--- src/rtl/enc_period_gen2.sv ---
// enc_period_gen2: quadrature quarter-period history, full-period sum and acceleration taps per encoder channel
module enc_period_gen2 #(
    parameter int WIDTH = 26,
    parameter int DEPTH = 4,
    parameter int SHIFT = 4,
    parameter int FILT  = 2
) (
    input  logic                   clk,
    input  logic                   reset,
    input  logic                   a,
    input  logic                   b,
    input  logic                   err_clr,
    output logic [WIDTH-SHIFT-1:0] period,
    output logic                   period_ovf,
    output logic                   period_valid,
    output logic                   dir,
    output logic [WIDTH-SHIFT-1:0] qtr_new,
    output logic [WIDTH-SHIFT-1:0] qtr_old,
    output logic [WIDTH-SHIFT-1:0] t_cur,
    output logic                   t_ovf,
    output logic                   edge_strobe,
    output logic                   seq_err
);
    localparam int OW = WIDTH - SHIFT;
    localparam int SW = WIDTH + 3;
    localparam int FW = FILT > 0 ? $clog2(FILT + 1) : 1;
    localparam int VW = $clog2(DEPTH + 1);
    localparam logic [WIDTH-1:0] MAX = '1;

    logic [1:0]       s1, s2, f, fp;
    logic [FW-1:0]    fc [2];
    logic [2:0]       st;
    logic [WIDTH-1:0] cnt;
    logic [WIDTH-1:0] hist [DEPTH];
    logic [VW-1:0]    vcnt;
    logic [SW-1:0]    sum;
    logic [WIDTH-1:0] psat;
    logic             anymax, sat, ovf_n, armed, da, db, both, ev, fwd, same;

    // st walks the synchroniser fill, then loads fp before edges are armed
    always_ff @(posedge clk or negedge reset)
        if (!reset) begin
            s1 <= '0;
            s2 <= '0;
            f <= '0;
            fp <= '0;
            fc[0] <= '0;
            fc[1] <= '0;
            st <= '0;
        end else begin
            s1 <= {b, a};
            s2 <= s1;
            fp <= f;
            st <= (st == 3'd4) ? st : st + 3'd1;
            for (int i = 0; i < 2; i++)
                if (st < 3'd3) begin
                    f[i] <= s2[i];
                    fc[i] <= '0;
                end else if (s2[i] == f[i])
                    fc[i] <= '0;
                else if (fc[i] >= FW'(FILT)) begin
                    f[i] <= s2[i];
                    fc[i] <= '0;
                end else
                    fc[i] <= fc[i] + FW'(1);
        end

    assign armed = (st == 3'd4);
    assign da    = f[0] ^ fp[0];
    assign db    = f[1] ^ fp[1];
    assign both  = armed & da & db;
    assign ev    = armed & (da ^ db);
    assign fwd   = da ? (f[0] ^ f[1]) : ~(f[0] ^ f[1]);
    assign same  = (fwd == dir);

    always_comb begin
        sum = SW'(cnt);
        anymax = (cnt == MAX);
        for (int i = 0; i < DEPTH - 1; i++) begin
            sum = sum + SW'(hist[i]);
            anymax = anymax | (hist[i] == MAX);
        end
    end

    assign sat   = sum > SW'(MAX);
    assign psat  = sat ? MAX : sum[WIDTH-1:0];
    assign ovf_n = sat | anymax;

    always_ff @(posedge clk or negedge reset)
        if (!reset) begin
            cnt <= MAX;
            for (int i = 0; i < DEPTH; i++) hist[i] <= MAX;
            period <= '1;
            period_ovf <= 1'b1;
            qtr_new <= '1;
            qtr_old <= '1;
            vcnt <= '0;
            dir <= 1'b0;
            seq_err <= 1'b0;
            edge_strobe <= 1'b0;
        end else begin
            edge_strobe <= ev;
            seq_err <= both | (seq_err & ~err_clr);
            if (ev) begin
                cnt <= '0;
                hist[0] <= cnt;
                qtr_new <= OW'(cnt >> SHIFT);
                qtr_old <= OW'(hist[DEPTH-1] >> SHIFT);
                if (same) begin
                    for (int i = 1; i < DEPTH; i++) hist[i] <= hist[i-1];
                    period <= OW'(psat >> SHIFT);
                    period_ovf <= ovf_n;
                    vcnt <= (vcnt == VW'(DEPTH)) ? vcnt : vcnt + VW'(1);
                end else begin
                    // reversal: older entries belong to the other direction
                    for (int i = 1; i < DEPTH; i++) hist[i] <= MAX;
                    dir <= fwd;
                    vcnt <= VW'(1);
                    period <= '1;
                    period_ovf <= 1'b1;
                end
            end else begin
                cnt <= (cnt == MAX) ? cnt : cnt + WIDTH'(1);
                if (cnt >= hist[DEPTH-1]) begin
                    period <= OW'(psat >> SHIFT);
                    period_ovf <= ovf_n;
                end
                if (cnt == MAX) period_ovf <= 1'b1;
            end
        end

    assign period_valid = (vcnt == VW'(DEPTH));
    assign t_cur        = OW'(cnt >> SHIFT);
    assign t_ovf        = (cnt == MAX);
endmodule
--- config.mk ---
export PLATFORM = asap7
export DESIGN_NAME = enc_period_gen2
export DESIGN_NICKNAME = d
export VERILOG_FILES = /design/src/rtl/enc_period_gen2.sv
export SDC_FILE = /design/constraint.sdc
export NUM_CORES = 1
export LEC_CHECK = 0
export ABC_AREA = 1
export BUFFER_PORTS_ARGS = -buffer_cell BUFx4_ASAP7_75t_R
export CAP_MARGIN = 20
export CORE_MARGIN = 1.2
export CORE_UTILIZATION = 55
export CORNER = TC
export CTS_BUF_LIST = BUFx2_ASAP7_75t_R BUFx4_ASAP7_75t_R BUFx8_ASAP7_75t_R
export DETAILED_ROUTE_END_ITERATION = 10
export PLACE_DENSITY = 0.85
export SLEW_MARGIN = 30
export SYNTH_ARGS = -nofsm -noshare
export SYNTH_HDL_FRONTEND = slang
export SYNTH_SLANG_ARGS = --single-unit
--- constraint.sdc ---
# times in ps, capacitances in fF
create_clock -name clk -period 540 [get_ports clk]
set_input_delay 27 -clock clk [delete_from_list [all_inputs] [get_ports clk]]
set_output_delay 27 -clock clk [all_outputs]
set_load 2 [all_outputs]
==> flow_summary_export.csv, run 1 <==
group,metric,value,unit
status,outcome,"finished, final reports clean",
timing,grt_setup_unrepaired,"yes",
timing,max_slew_margin,49.9,%
floorplanning,dieHeight,21.1,um
clock_tree,cts_buffers,17,
worst_setup_path,path_cells,"INVx2, FAx1, INVx1, FAx1, BUFx3, NAND2x1, AO21x1, NOR2x1, AOI21x1, AOI21x1, NOR2x1, AOI21x1, OAI21x1, BUFx10, OAI21x1, NAND2x2",
drt,wl_m3,2.05,mm
global_route,grt_first_pass_wirelength,6.32,mm
cells_and_area,n_antenna_cell,0,
clock_tree,h-tree-depth,4,
cells_and_area,fin_nets,1834,
floorplanning,coreArea,343,um^2
logic_synthesis,ys_seq_elements,196,
global_route,grt.overflow.total,0,
worst_setup_path,reg2reg_to,"period[14]",
drt,drt_iter0_drc,324,
worst_setup_path,worst-path-buf-inv,4,
clock_tree,tritoncts,"done",
floorplanning,start_util,56.2,%
worst_setup_path,cpPeakStageDelay,86,ps
worst_setup_path,start_kind,"flop",
timing,max_freq,1910,MHz
logic_synthesis,yosysTopAreaCell,"DFFASRHQNx1",
cells_and_area,area_growth,16.1,%
clock_tree,clkTransAtPathRegs,22,ps
global_route,grt_max_degree,203,
logic_synthesis,synth_top_area_share,38.5,%
clock_tree,clockBufferDepth,2,
place,finalWeightedCongestion,0.614,
floorplanning,die_area,446,um^2
worst_setup_path,crit_top_cell,"AOI21x1",
timing,tightest_slew,160,ps
drt,ant_nets,0,
drt,finalWirelength,4.04,mm
cells_and_area,fillers,1613,
clock_tree,clock_sinks,196,
timing,final_hold_viol_count,0,
drt,wl_m4,648,um
timing,setup_violations,0,
timing,fin_crit,524,ps
place,numPortBuffers,98,
logic_synthesis,yosys_warnings,1,
hold_path,min_path_type,"in2async",
drt,drc,0,
worst_setup_path,end_kind,"flop",
worst_setup_path,critPathRequiredTime,603,ps
worst_setup_path,path_max_fanout,23,
place,post-dp-hpwl,3.04,mm
logic_synthesis,synthFlopType,"DFFASRHQNx1",
cells_and_area,register_area,74.3,um^2
logic_synthesis,synth_area,193,um^2
worst_setup_path,cpMaxStageDelayCell,"FAx1",
run,maxCapViolations,0,
worst_setup_path,reg2reg_slack,16,ps
logic_synthesis,netlist_instances,1457,
logic_synthesis,synthTopCellsByArea,"DFFASRHQNx1 39%, AO21x1 7.0%, NOR2x1 6.3%",
global_route,grt_pass1_vias,12100,
drt,first_pass_iters,4,
worst_setup_path,rr_worst_depth,16,
worst_setup_path,critPathTopFamily,"compound AO/OA/AOI/OAI gates",
drt,via_per_inst,6.96,
floorplanning,ios,99,
logic_synthesis,avgSynthCellArea,0.132,um^2
clock_tree,clock_latency,85,ps
drt,dr_total_vias,13400,
cells_and_area,drive_gt1_share,29.3,%
floorplanning,rows,68,
clock_tree,cts_root_buf,"BUFx4",
logic_synthesis,synth_cell_types,40,
timing,fin_crit_sh,97.0,%
cells_and_area,multiInputGateArea,98.4,um^2
place,pre_cts_ws,-0.112,ps
timing,drv_slew,0,
global_route,grtUsageTotal,10.9,%
timing,fin_ws,16.4,ps
worst_setup_path,worstSetupPathType,"reg2reg",
drt,wl_per_cell,2.09,um
timing,clock_skew,6.93,ps
logic_synthesis,synth_async_sr_flop_share,100,%
worst_setup_path,rr_startpoint,"cnt[6]",
floorplanning,die_w,21.1,um
logic_synthesis,ys_seq_area_share,38.5,%
drt,m2Wirelength,1.27,mm
worst_setup_path,crit_arrival,587,ps
metrics by stage:
step	util, %	TNS (ps)	instance area, um^2	hold WS, ps	std cells
finish	65.3	0	224	14.8	1927
global placement	61.8	0	212	39.6	1834
detailed placement	61.8	-0.112	212	39.6	1834
global route	65.3	-21.0	224	9.99	1927
CTS	63.8	0	219	2.43	1884
floorplan	-	0	201	0.332	1652
placed cells by master (no fill, tap or decap), types with 15 or more instances in the layout:
master and instances:
AND2x2 23, OR4x1 17, BUFx8 20, BUFx2 16, AO21x1 155, XNOR2x2 28, AOI21x1 44, NOR2x1 139
OR3x1 15, NAND2x2 43, BUFx4 98, INVx1 249, XOR2x2 42, OAI21x1 74, OA21x2 102, NAND2x1 85
TIEHIx1 196, DFFASRHQNx1 196, FAx1 51, BUFx3 79, INVx2 35
registers in the layout, indices dropped and copies added, names as in the netlist, 3 cells and up:
signal,count
period,22
qtr_old,22
vcnt,3
qtr_new,22
fc,4
cnt,26
st,3
hist,82
worst max-delay path by stage:
stage | cells after the start | start | to
5_1_grt | 16 | cnt[2] | period[5]
6_report | 16 | cnt[6] | period[14]
3_5_place_dp | 16 | hist[39] | period[3]
3_3_place_gp | 17 | hist[47] | period[18]
4_1_cts | 16 | cnt[3] | period[14]
2_1_floorplan | 16 | cnt[12] | period[10]
cells in the mapped netlist (15+ instances only):
| master | count |
|---|---|
| OR4x1 | 17 |
| OAI21x1 | 74 |
| OR3x1 | 15 |
| XNOR2x2 | 28 |
| AND2x2 | 23 |
| AO21x1 | 155 |
| NAND2x1 | 86 |
| NOR2x1 | 139 |
| INVx2 | 20 |
| INVx1 | 262 |
| DFFASRHQNx1 | 196 |
| FAx1 | 51 |
| XOR2x2 | 42 |
| NAND2x2 | 42 |
| BUFx2 | 85 |
| OA21x2 | 102 |
| AOI21x1 | 44 |
repair_timing:
item | CTS | global route
hold buffers | 14 | 1
pin swaps | 2 | 29
setup endpoints to repair | 20 | 23
endpoints found under the hold margin | 63 | 1
setup buffers | 4 | 38
layer usage:
metal | vias up | global-route usage [%]
M3 | 1088 | 22.1
M2 | 7353 | 25.6
M7 | - | 0
M4 | 108 | 3.82
M5 | 2 | 1.69
M6 | 0 | 0
M1 | 4852 | -
worst reg2reg max path: stages (launching register included):
cell,delay (ps)
DFFASRHQNx1,68
INVx2,18
FAx1,41
INVx1,20
FAx1,86
BUFx3,39
NAND2x1,10
AO21x1,34
NOR2x1,21
AOI21x1,26
AOI21x1,27
NOR2x1,19
AOI21x1,13
OAI21x1,11
BUFx10,33
OAI21x1,22
NAND2x2,16
kinds of logic (layout without fill, tap and decap cells):
| kind of cell | count (synthesis) | in the layout | share of synthesized area, % |
|---|---|---|---|
| AOI/OAI and AO/OA | 392 | 392 | 20.8 |
| xor gates and xnor gates | 72 | 72 | 6.00 |
| adders and majority gates | 57 | 57 | 5.80 |
| buffers and inverters | 378 | 517 | 10.5 |
| DFF | 196 | 196 | 38.5 |
| other | 1 | 196 | 0.0227 |
| and+or+nand+nor | 361 | 361 | 18.3 |
area by class of cell:
| class | instances | area share, % |
|---|---|---|
| Timing Repair Buffer | 200 | 9.11 |
| Clock inverter | 11 | 0.872 |
| Inverter | 285 | 5.84 |
| Tap cell | 136 | 1.77 |
| Multi-Input combinational cell | 882 | 43.9 |
| Tie cell | 196 | 3.83 |
| Sequential cell | 196 | 33.2 |
| Clock buffer | 21 | 1.52 |
Power of run 1 is left out: the tool's default activity adds up to more than one toggle a clock period on the data nets, which glitch-free logic cannot reach.
==> run 2: changes to the inputs <==
--- a/config.mk
+++ b/config.mk
@@ -5,15 +5,18 @@
 export SDC_FILE = /design/constraint.sdc
 export NUM_CORES = 1
 export LEC_CHECK = 0
-export ABC_AREA = 1
+export ABC_AREA = 0
 export BUFFER_PORTS_ARGS = -buffer_cell BUFx4_ASAP7_75t_R
 export CAP_MARGIN = 20
+export CELL_PAD_IN_SITES_DETAIL_PLACEMENT = 0
+export CELL_PAD_IN_SITES_GLOBAL_PLACEMENT = 1
 export CORE_MARGIN = 1.2
-export CORE_UTILIZATION = 55
+export CORE_UTILIZATION = 46
 export CORNER = TC
 export CTS_BUF_LIST = BUFx2_ASAP7_75t_R BUFx4_ASAP7_75t_R BUFx8_ASAP7_75t_R
 export DETAILED_ROUTE_END_ITERATION = 10
-export PLACE_DENSITY = 0.85
+export HOLD_SLACK_MARGIN = 3.0
+export PLACE_DENSITY = 0.87
 export SLEW_MARGIN = 30
 export SYNTH_ARGS = -nofsm -noshare
 export SYNTH_HDL_FRONTEND = slang
==> flow_summary_export.csv, run 2 <==
group,metric,value,unit
status,outcome,"finished, violations left",
status,violations,"setup timing",
cells_and_area,area_growth,22.0,%
global_route,grt_first_pass_wirelength,6.58,mm
global_route,grtUsageTotal,10.3,%
floorplanning,die_w,22.3,um
place,numPortBuffers,98,
logic_synthesis,synth_most_common_cell,"INVx1",
drt,wl_per_cell,2.24,um
timing,fin_crit_sh,102,%
logic_synthesis,synth_cell_types,48,
logic_synthesis,ys_seq_area_share,40.8,%
worst_setup_path,cpMaxStageDelayCell,"FAx1",
cells_and_area,layout_common_cells,"213 x INVx1, 196 x DFFASRHQNx1, 196 x TIEHIx1",
place,place_area,213,um^2
cells_and_area,post-route-cell-area,222,um^2
logic_synthesis,yosysTopAreaCell,"DFFASRHQNx1",
global_route,grt.overflow.total,0,
floorplanning,dieHeight,22.3,um
worst_setup_path,end_kind,"flop",
floorplanning,start_util,46.6,%
cells_and_area,utilization,56.8,%
timing,max_slew_margin,8.65,%
clock_tree,clockBufferDepth,2,
cells_and_area,drive_gt1_share,36.7,%
timing,clock_skew,7.16,ps
worst_setup_path,path_cells,"INVx2, FAx1, INVx1, FAx1, XOR2x2, NAND2x2, OA221x2, OR3x1, OA211x2, OA31x2, OA211x2, BUFx6f, AOI22x1",
place,pre_cts_ws,-31.5,ps
drt,drt_iter0_drc,455,
drt,finalWirelength,4.19,mm
worst_setup_path,crit_arrival,608,ps
worst_setup_path,critPathTopFamily,"compound AO/OA/AOI/OAI gates",
cells_and_area,n_antenna_cell,0,
floorplanning,ios,99,
cells_and_area,fin_nets,1764,
floorplanning,coreArea,391,um^2
worst_setup_path,critPathRequiredTime,600,ps
drt,dr_total_vias,13400,
logic_synthesis,yosys_warnings,1,
timing,max_freq,1820,MHz
timing,fin_ws,-8.11,ps
clock_tree,clock_sinks,196,
worst_setup_path,worst-path-buf-inv,3,
timing,drv_slew,0,
global_route,grt_pass1_vias,12200,
logic_synthesis,synth_commonest_cells,"224 x INVx1, 196 x DFFASRHQNx1, 102 x AND3x1",
logic_synthesis,netlist_instances,1284,
worst_setup_path,cpPeakStageDelay,82,ps
worst_setup_path,start_kind,"flop",
drt,first_pass_iters,4,
drt,drc,0,
logic_synthesis,ys_seq_elements,196,
clock_tree,tritoncts,"done",
drt,via_per_inst,7.18,
logic_synthesis,synth_area,182,um^2
place,place_inst,1802,
worst_setup_path,reg2reg_to,"period[3]",
worst_setup_path,worstSetupPathType,"reg2reg",
cells_and_area,stdcell_count,1867,
clock_tree,h-tree-depth,4,
cells_and_area,reg.largest.list,"hist x82, cnt x26",
worst_setup_path,rr_startpoint,"cnt[22]",
global_route,grt_max_degree,125,
logic_synthesis,synthTopCellsByArea,"DFFASRHQNx1 41%, FAx1 5.7%, AOI21x1 5.4%",
clock_tree,cts_root_buf,"BUFx4",
floorplanning,rows,73,
timing,setup_violations,23,
logic_synthesis,synth_async_sr_flop_share,100,%
run,maxCapViolations,0,
logic_synthesis,synth_top_area_share,40.8,%
clock_tree,clkTransAtPathRegs,22,ps
place,finalWeightedCongestion,0.580,
worst_setup_path,reg2reg_slack,-8,ps
cells_and_area,fillers,2047,
timing,grt_setup_unrepaired,"yes",
floorplanning,die_area,497,um^2
cells_and_area,top_register,"hist",
clock_tree,cts_buffers,17,
drt,ant_nets,0,
cells_and_area,layout_commonest_cell,"INVx1",
worst_setup_path,path_max_fanout,15,
logic_synthesis,avgSynthCellArea,0.142,um^2
worst_setup_path,rr_worst_depth,13,
timing,final_hold_viol_count,0,
clock_tree,clock_latency,85,ps
hold_path,min_path_type,"in2async",
logic_synthesis,synthFlopType,"DFFASRHQNx1",
timing,tightest_slew,292,ps
cells_and_area,largest_register_ffs,82,
place,post-dp-hpwl,3.19,mm
timing,fin_crit,548,ps
==> run 2: cell type report <==
cell class	instances	area [um^2]	share of cell area [%]
timing repair buffer	306	29.5	13.3
sequential	196	74.3	33.5
tap	146	4.26	1.92
inverter	226	10.1	4.55
tie	196	8.57	3.86
multi-input combinational	765	90.3	40.7
clock inverter	12	1.63	0.736
clock buffer	20	3.22	1.45
==> run 2: per-stage QoR <==
stage                     TNS (ps)  hold WS, ps
after detailed placement      -703         39.5
after global placement        -609         39.6
after floorplan              -1069        0.332
after CTS                     -107         4.73
final                         -125         16.6
after global routing          -484         10.8
==> run 2: worst register-to-register path, stage delays in order, from the launching register on <==
cell	delay, ps
DFFASRHQNx1	68
INVx2	16
FAx1	47
INVx1	20
FAx1	82
XOR2x2	56
NAND2x2	14
OA221x2	38
OR3x1	29
OA211x2	37
OA31x2	27
OA211x2	41
BUFx6f	27
AOI22x1	23
==> run 2: logic make-up after synthesis <==
family	Yosys count	share of synthesized area, %
AO/OA/AOI/OAI	308	19.9
AND/OR/NAND/NOR	313	16.1
XOR/XNOR	76	6.72
flip-flops	196	40.8
other	1	0.0240
buffers and inverters	322	9.49
adder cells (fa/ha/maj)	68	6.95
==> run 2: repair_timing <==
| item | in CTS | in global routing |
|---|---|---|
| hold buffers | 13 | 2 |
| setup buffers | 13 | 2 |
| hold endpoints to repair | 58 | 35 |
| endpoints found under the setup margin | 23 | 23 |
| pin swaps | 12 | 6 |
==> run 2: worst max path at each step <==
stage | from | endpoint | slack (ps) | cells past startpoint
floorplan | cnt[12] | period[10] | -49 | 14
global placement | hist[47] | period[4] | -27 | 13
detailed placement | cnt[21] | period[3] | -31 | 13
CTS | cnt[22] | period[3] | -7 | 13
global route | cnt[9] | period[3] | -23 | 14
finish | cnt[22] | period[3] | -8 | 13
==> run 2: routing by layer <==
layer / up-vias / wire [um] / global-route usage (%)
M5: 0 / 76 / 1.92
M3: 1000 / 2030 / 20.1
M6: 0 / 0 / 0
M1: 4784 / - / -
M4: 91 / 556 / 2.51
M2: 7524 / 1530 / 25.6
M7: - / 0 / 0
Power of run 2 is left out for the same reason.
==> run 3: changes to the inputs <==
==> constraint.sdc (replaced) <==
# times in ps, capacitances in fF
create_clock -name clk -period 440 [get_ports clk]
set_input_delay 22 -clock clk [delete_from_list [all_inputs] [get_ports clk]]
set_output_delay 22 -clock clk [all_outputs]
set_load 2 [all_outputs]
==> flow_summary_export.csv, run 3 (synthesized netlist as in run 2, its figures left out) <==
group,metric,value,unit
cells_and_area,largest_register_ffs,82,
timing,tightest_slew,236,ps
clock_tree,clock_sinks,196,
floorplanning,dieHeight,22.3,um
cells_and_area,area_growth,26.6,%
worst_setup_path,worst-path-buf-inv,3,
drt,dr_total_vias,13800,
cells_and_area,drive_gt1_share,40.1,%
clock_tree,cts_root_buf,"BUFx4",
worst_setup_path,worstSetupPathType,"reg2reg",
hold_path,min_from,"a",
cells_and_area,reg.largest.list,"hist x82, cnt x26",
global_route,grtUsageTotal,10.4,%
global_route,grt_max_degree,125,
global_route,grt_first_pass_wirelength,6.71,mm
timing,final_hold_viol_count,0,
timing,fin_ws,-113,ps
clock_tree,clock_latency,86,ps
clock_tree,clkTransAtPathRegs,22,ps
floorplanning,die_w,22.3,um
clock_tree,cts_buffers,17,
drt,wl_per_cell,2.16,um
worst_setup_path,crit_top_cell,"OA211x2",
worst_setup_path,crit_arrival,614,ps
worst_setup_path,cpMaxStageDelayCell,"FAx1",
worst_setup_path,reg2reg_slack,-113,ps
timing,clock_skew,7.27,ps
clock_tree,tritoncts,"done",
worst_setup_path,rr_startpoint,"hist[53]",
drt,first_pass_iters,4,
drt,via_per_inst,7.03,
worst_setup_path,critPathRequiredTime,501,ps
status,outcome,"finished, violations left",
worst_setup_path,path_max_fanout,10,
cells_and_area,fin_nets,1865,
timing,fin_crit,553,ps
floorplanning,ios,99,
cells_and_area,top_register,"hist",
timing,fin_hold_ws,12.0,ps
timing,drv_slew,0,
worst_setup_path,path_cells,"INVx1, FAx1, BUFx3, FAx1, AND2x2, AO221x1, OA211x2, OA211x2, OR4x1, OA211x2, OA211x2, BUFx6f, AOI22x1",
place,finalWeightedCongestion,0.590,
timing,max_slew_margin,26.3,%
clock_tree,clockBufferDepth,2,
worst_setup_path,cpPeakStageDelay,73,ps
worst_setup_path,start_kind,"flop",
cells_and_area,n_antenna_cell,0,
place,numPortBuffers,98,
worst_setup_path,end_kind,"flop",
floorplanning,die_area,497,um^2
floorplanning,coreArea,391,um^2
worst_setup_path,critPathTopFamily,"compound AO/OA/AOI/OAI gates",
floorplanning,rows,73,
timing,setup_violations,23,
drt,ant_nets,0,
drt,drc,0,
floorplanning,start_util,46.6,%
global_route,grt.overflow.total,0,
timing,fin_crit_sh,126,%
drt,drt_iter0_drc,361,
cells_and_area,fillers,1982,
run,maxCapViolations,0,
cells_and_area,layout_commonest_cell,"BUFx3",
drt,finalWirelength,4.26,mm
timing,tns,-2525,ps
clock_tree,h-tree-depth,4,
timing,max_freq,1810,MHz
status,violations,"setup timing",
hold_path,min_path_type,"in2reg",
place,post-dp-hpwl,3.29,mm
global_route,grt_pass1_vias,12500,
worst_setup_path,crit_start,"hist[53]",
cells_and_area,layout_common_cells,"283 x BUFx3, 216 x INVx1, 196 x DFFASRHQNx1, 196 x TIEHIx1, 102 x AND3x1",
timing,grt_setup_unrepaired,"yes",
run 3: cell types whose count changed in the layout (fill, tap and decap cells not counted), moves of 3 or more:
cell,previous run,this run
BUFx3,185,283
BUFx6f,3,11
INVx1,213,216
INVx2,14,9
INVx4,1,5
INVx5,6,0
INVx6,1,5
run 3: metrics by stage:
stage / setup WS, ps / area (um^2) / utilization [%] / instances
global route: -129 / 230 / 59.0 / 1968
CTS: -111 / 230 / 58.9 / 1965
finish: -113 / 230 / 59.0 / 1968
floorplan: -149 / 191 / - / 1479
detailed placement: -118 / 223 / 57.1 / 1913
global placement: -110 / 223 / 57.1 / 1913
run 3: area by class of cell:
| type | count | area, um^2 | share of cell area, % |
|---|---|---|---|
| repair buffers | 407 | 37.7 | 16.4 |
| clock inverters | 13 | 1.87 | 0.810 |
| inverters | 226 | 10.0 | 4.36 |
| flip-flops and latches | 196 | 74.3 | 32.3 |
| well taps | 146 | 4.26 | 1.85 |
| tie cells | 196 | 8.57 | 3.72 |
| multi-input cells | 765 | 90.3 | 39.2 |
| clock buffers | 19 | 3.25 | 1.41 |
run 3: worst reg2reg max path, delay by kind of cell, from the launching register on:
family / cells / stage delay (ps)
fa+ha+maj: 2 / 124
compound gates: 6 / 201
buf+inv: 3 / 71
flops: 1 / 62
simple gates: 2 / 72
run 3: repair_timing:
item / CTS / global route
pin swaps: 18 / 4
endpoints found under the hold margin: 46 / 2
hold buffers: 14 / 1
setup endpoints to repair: 24 / 25
setup buffers: 6 / 2
run 3: per-layer routing:
metal,share of wire [%],vias to the layer above,wire [um],GRT usage [%]
M1,-,4984,-,-
M2,37,7738,1570,26.2
M3,48,1020,2040,20.1
M4,13,92,559,2.70
M5,2.1,0,88,2.10
M6,0,0,0,0
M7,0,-,0,0
run 3: final timing paths:
kind | end | cells after the start
setup / recovery | period[4] | 13
hold / removal | s1[0] | 5
setup reg to reg | period[4] | 13
hold reg to reg | s2[0] | 1
max in group asynchronous | qtr_old[11] | 5
min in group asynchronous | qtr_new[2] | 5
Power of run 3 is left out for the same reason.
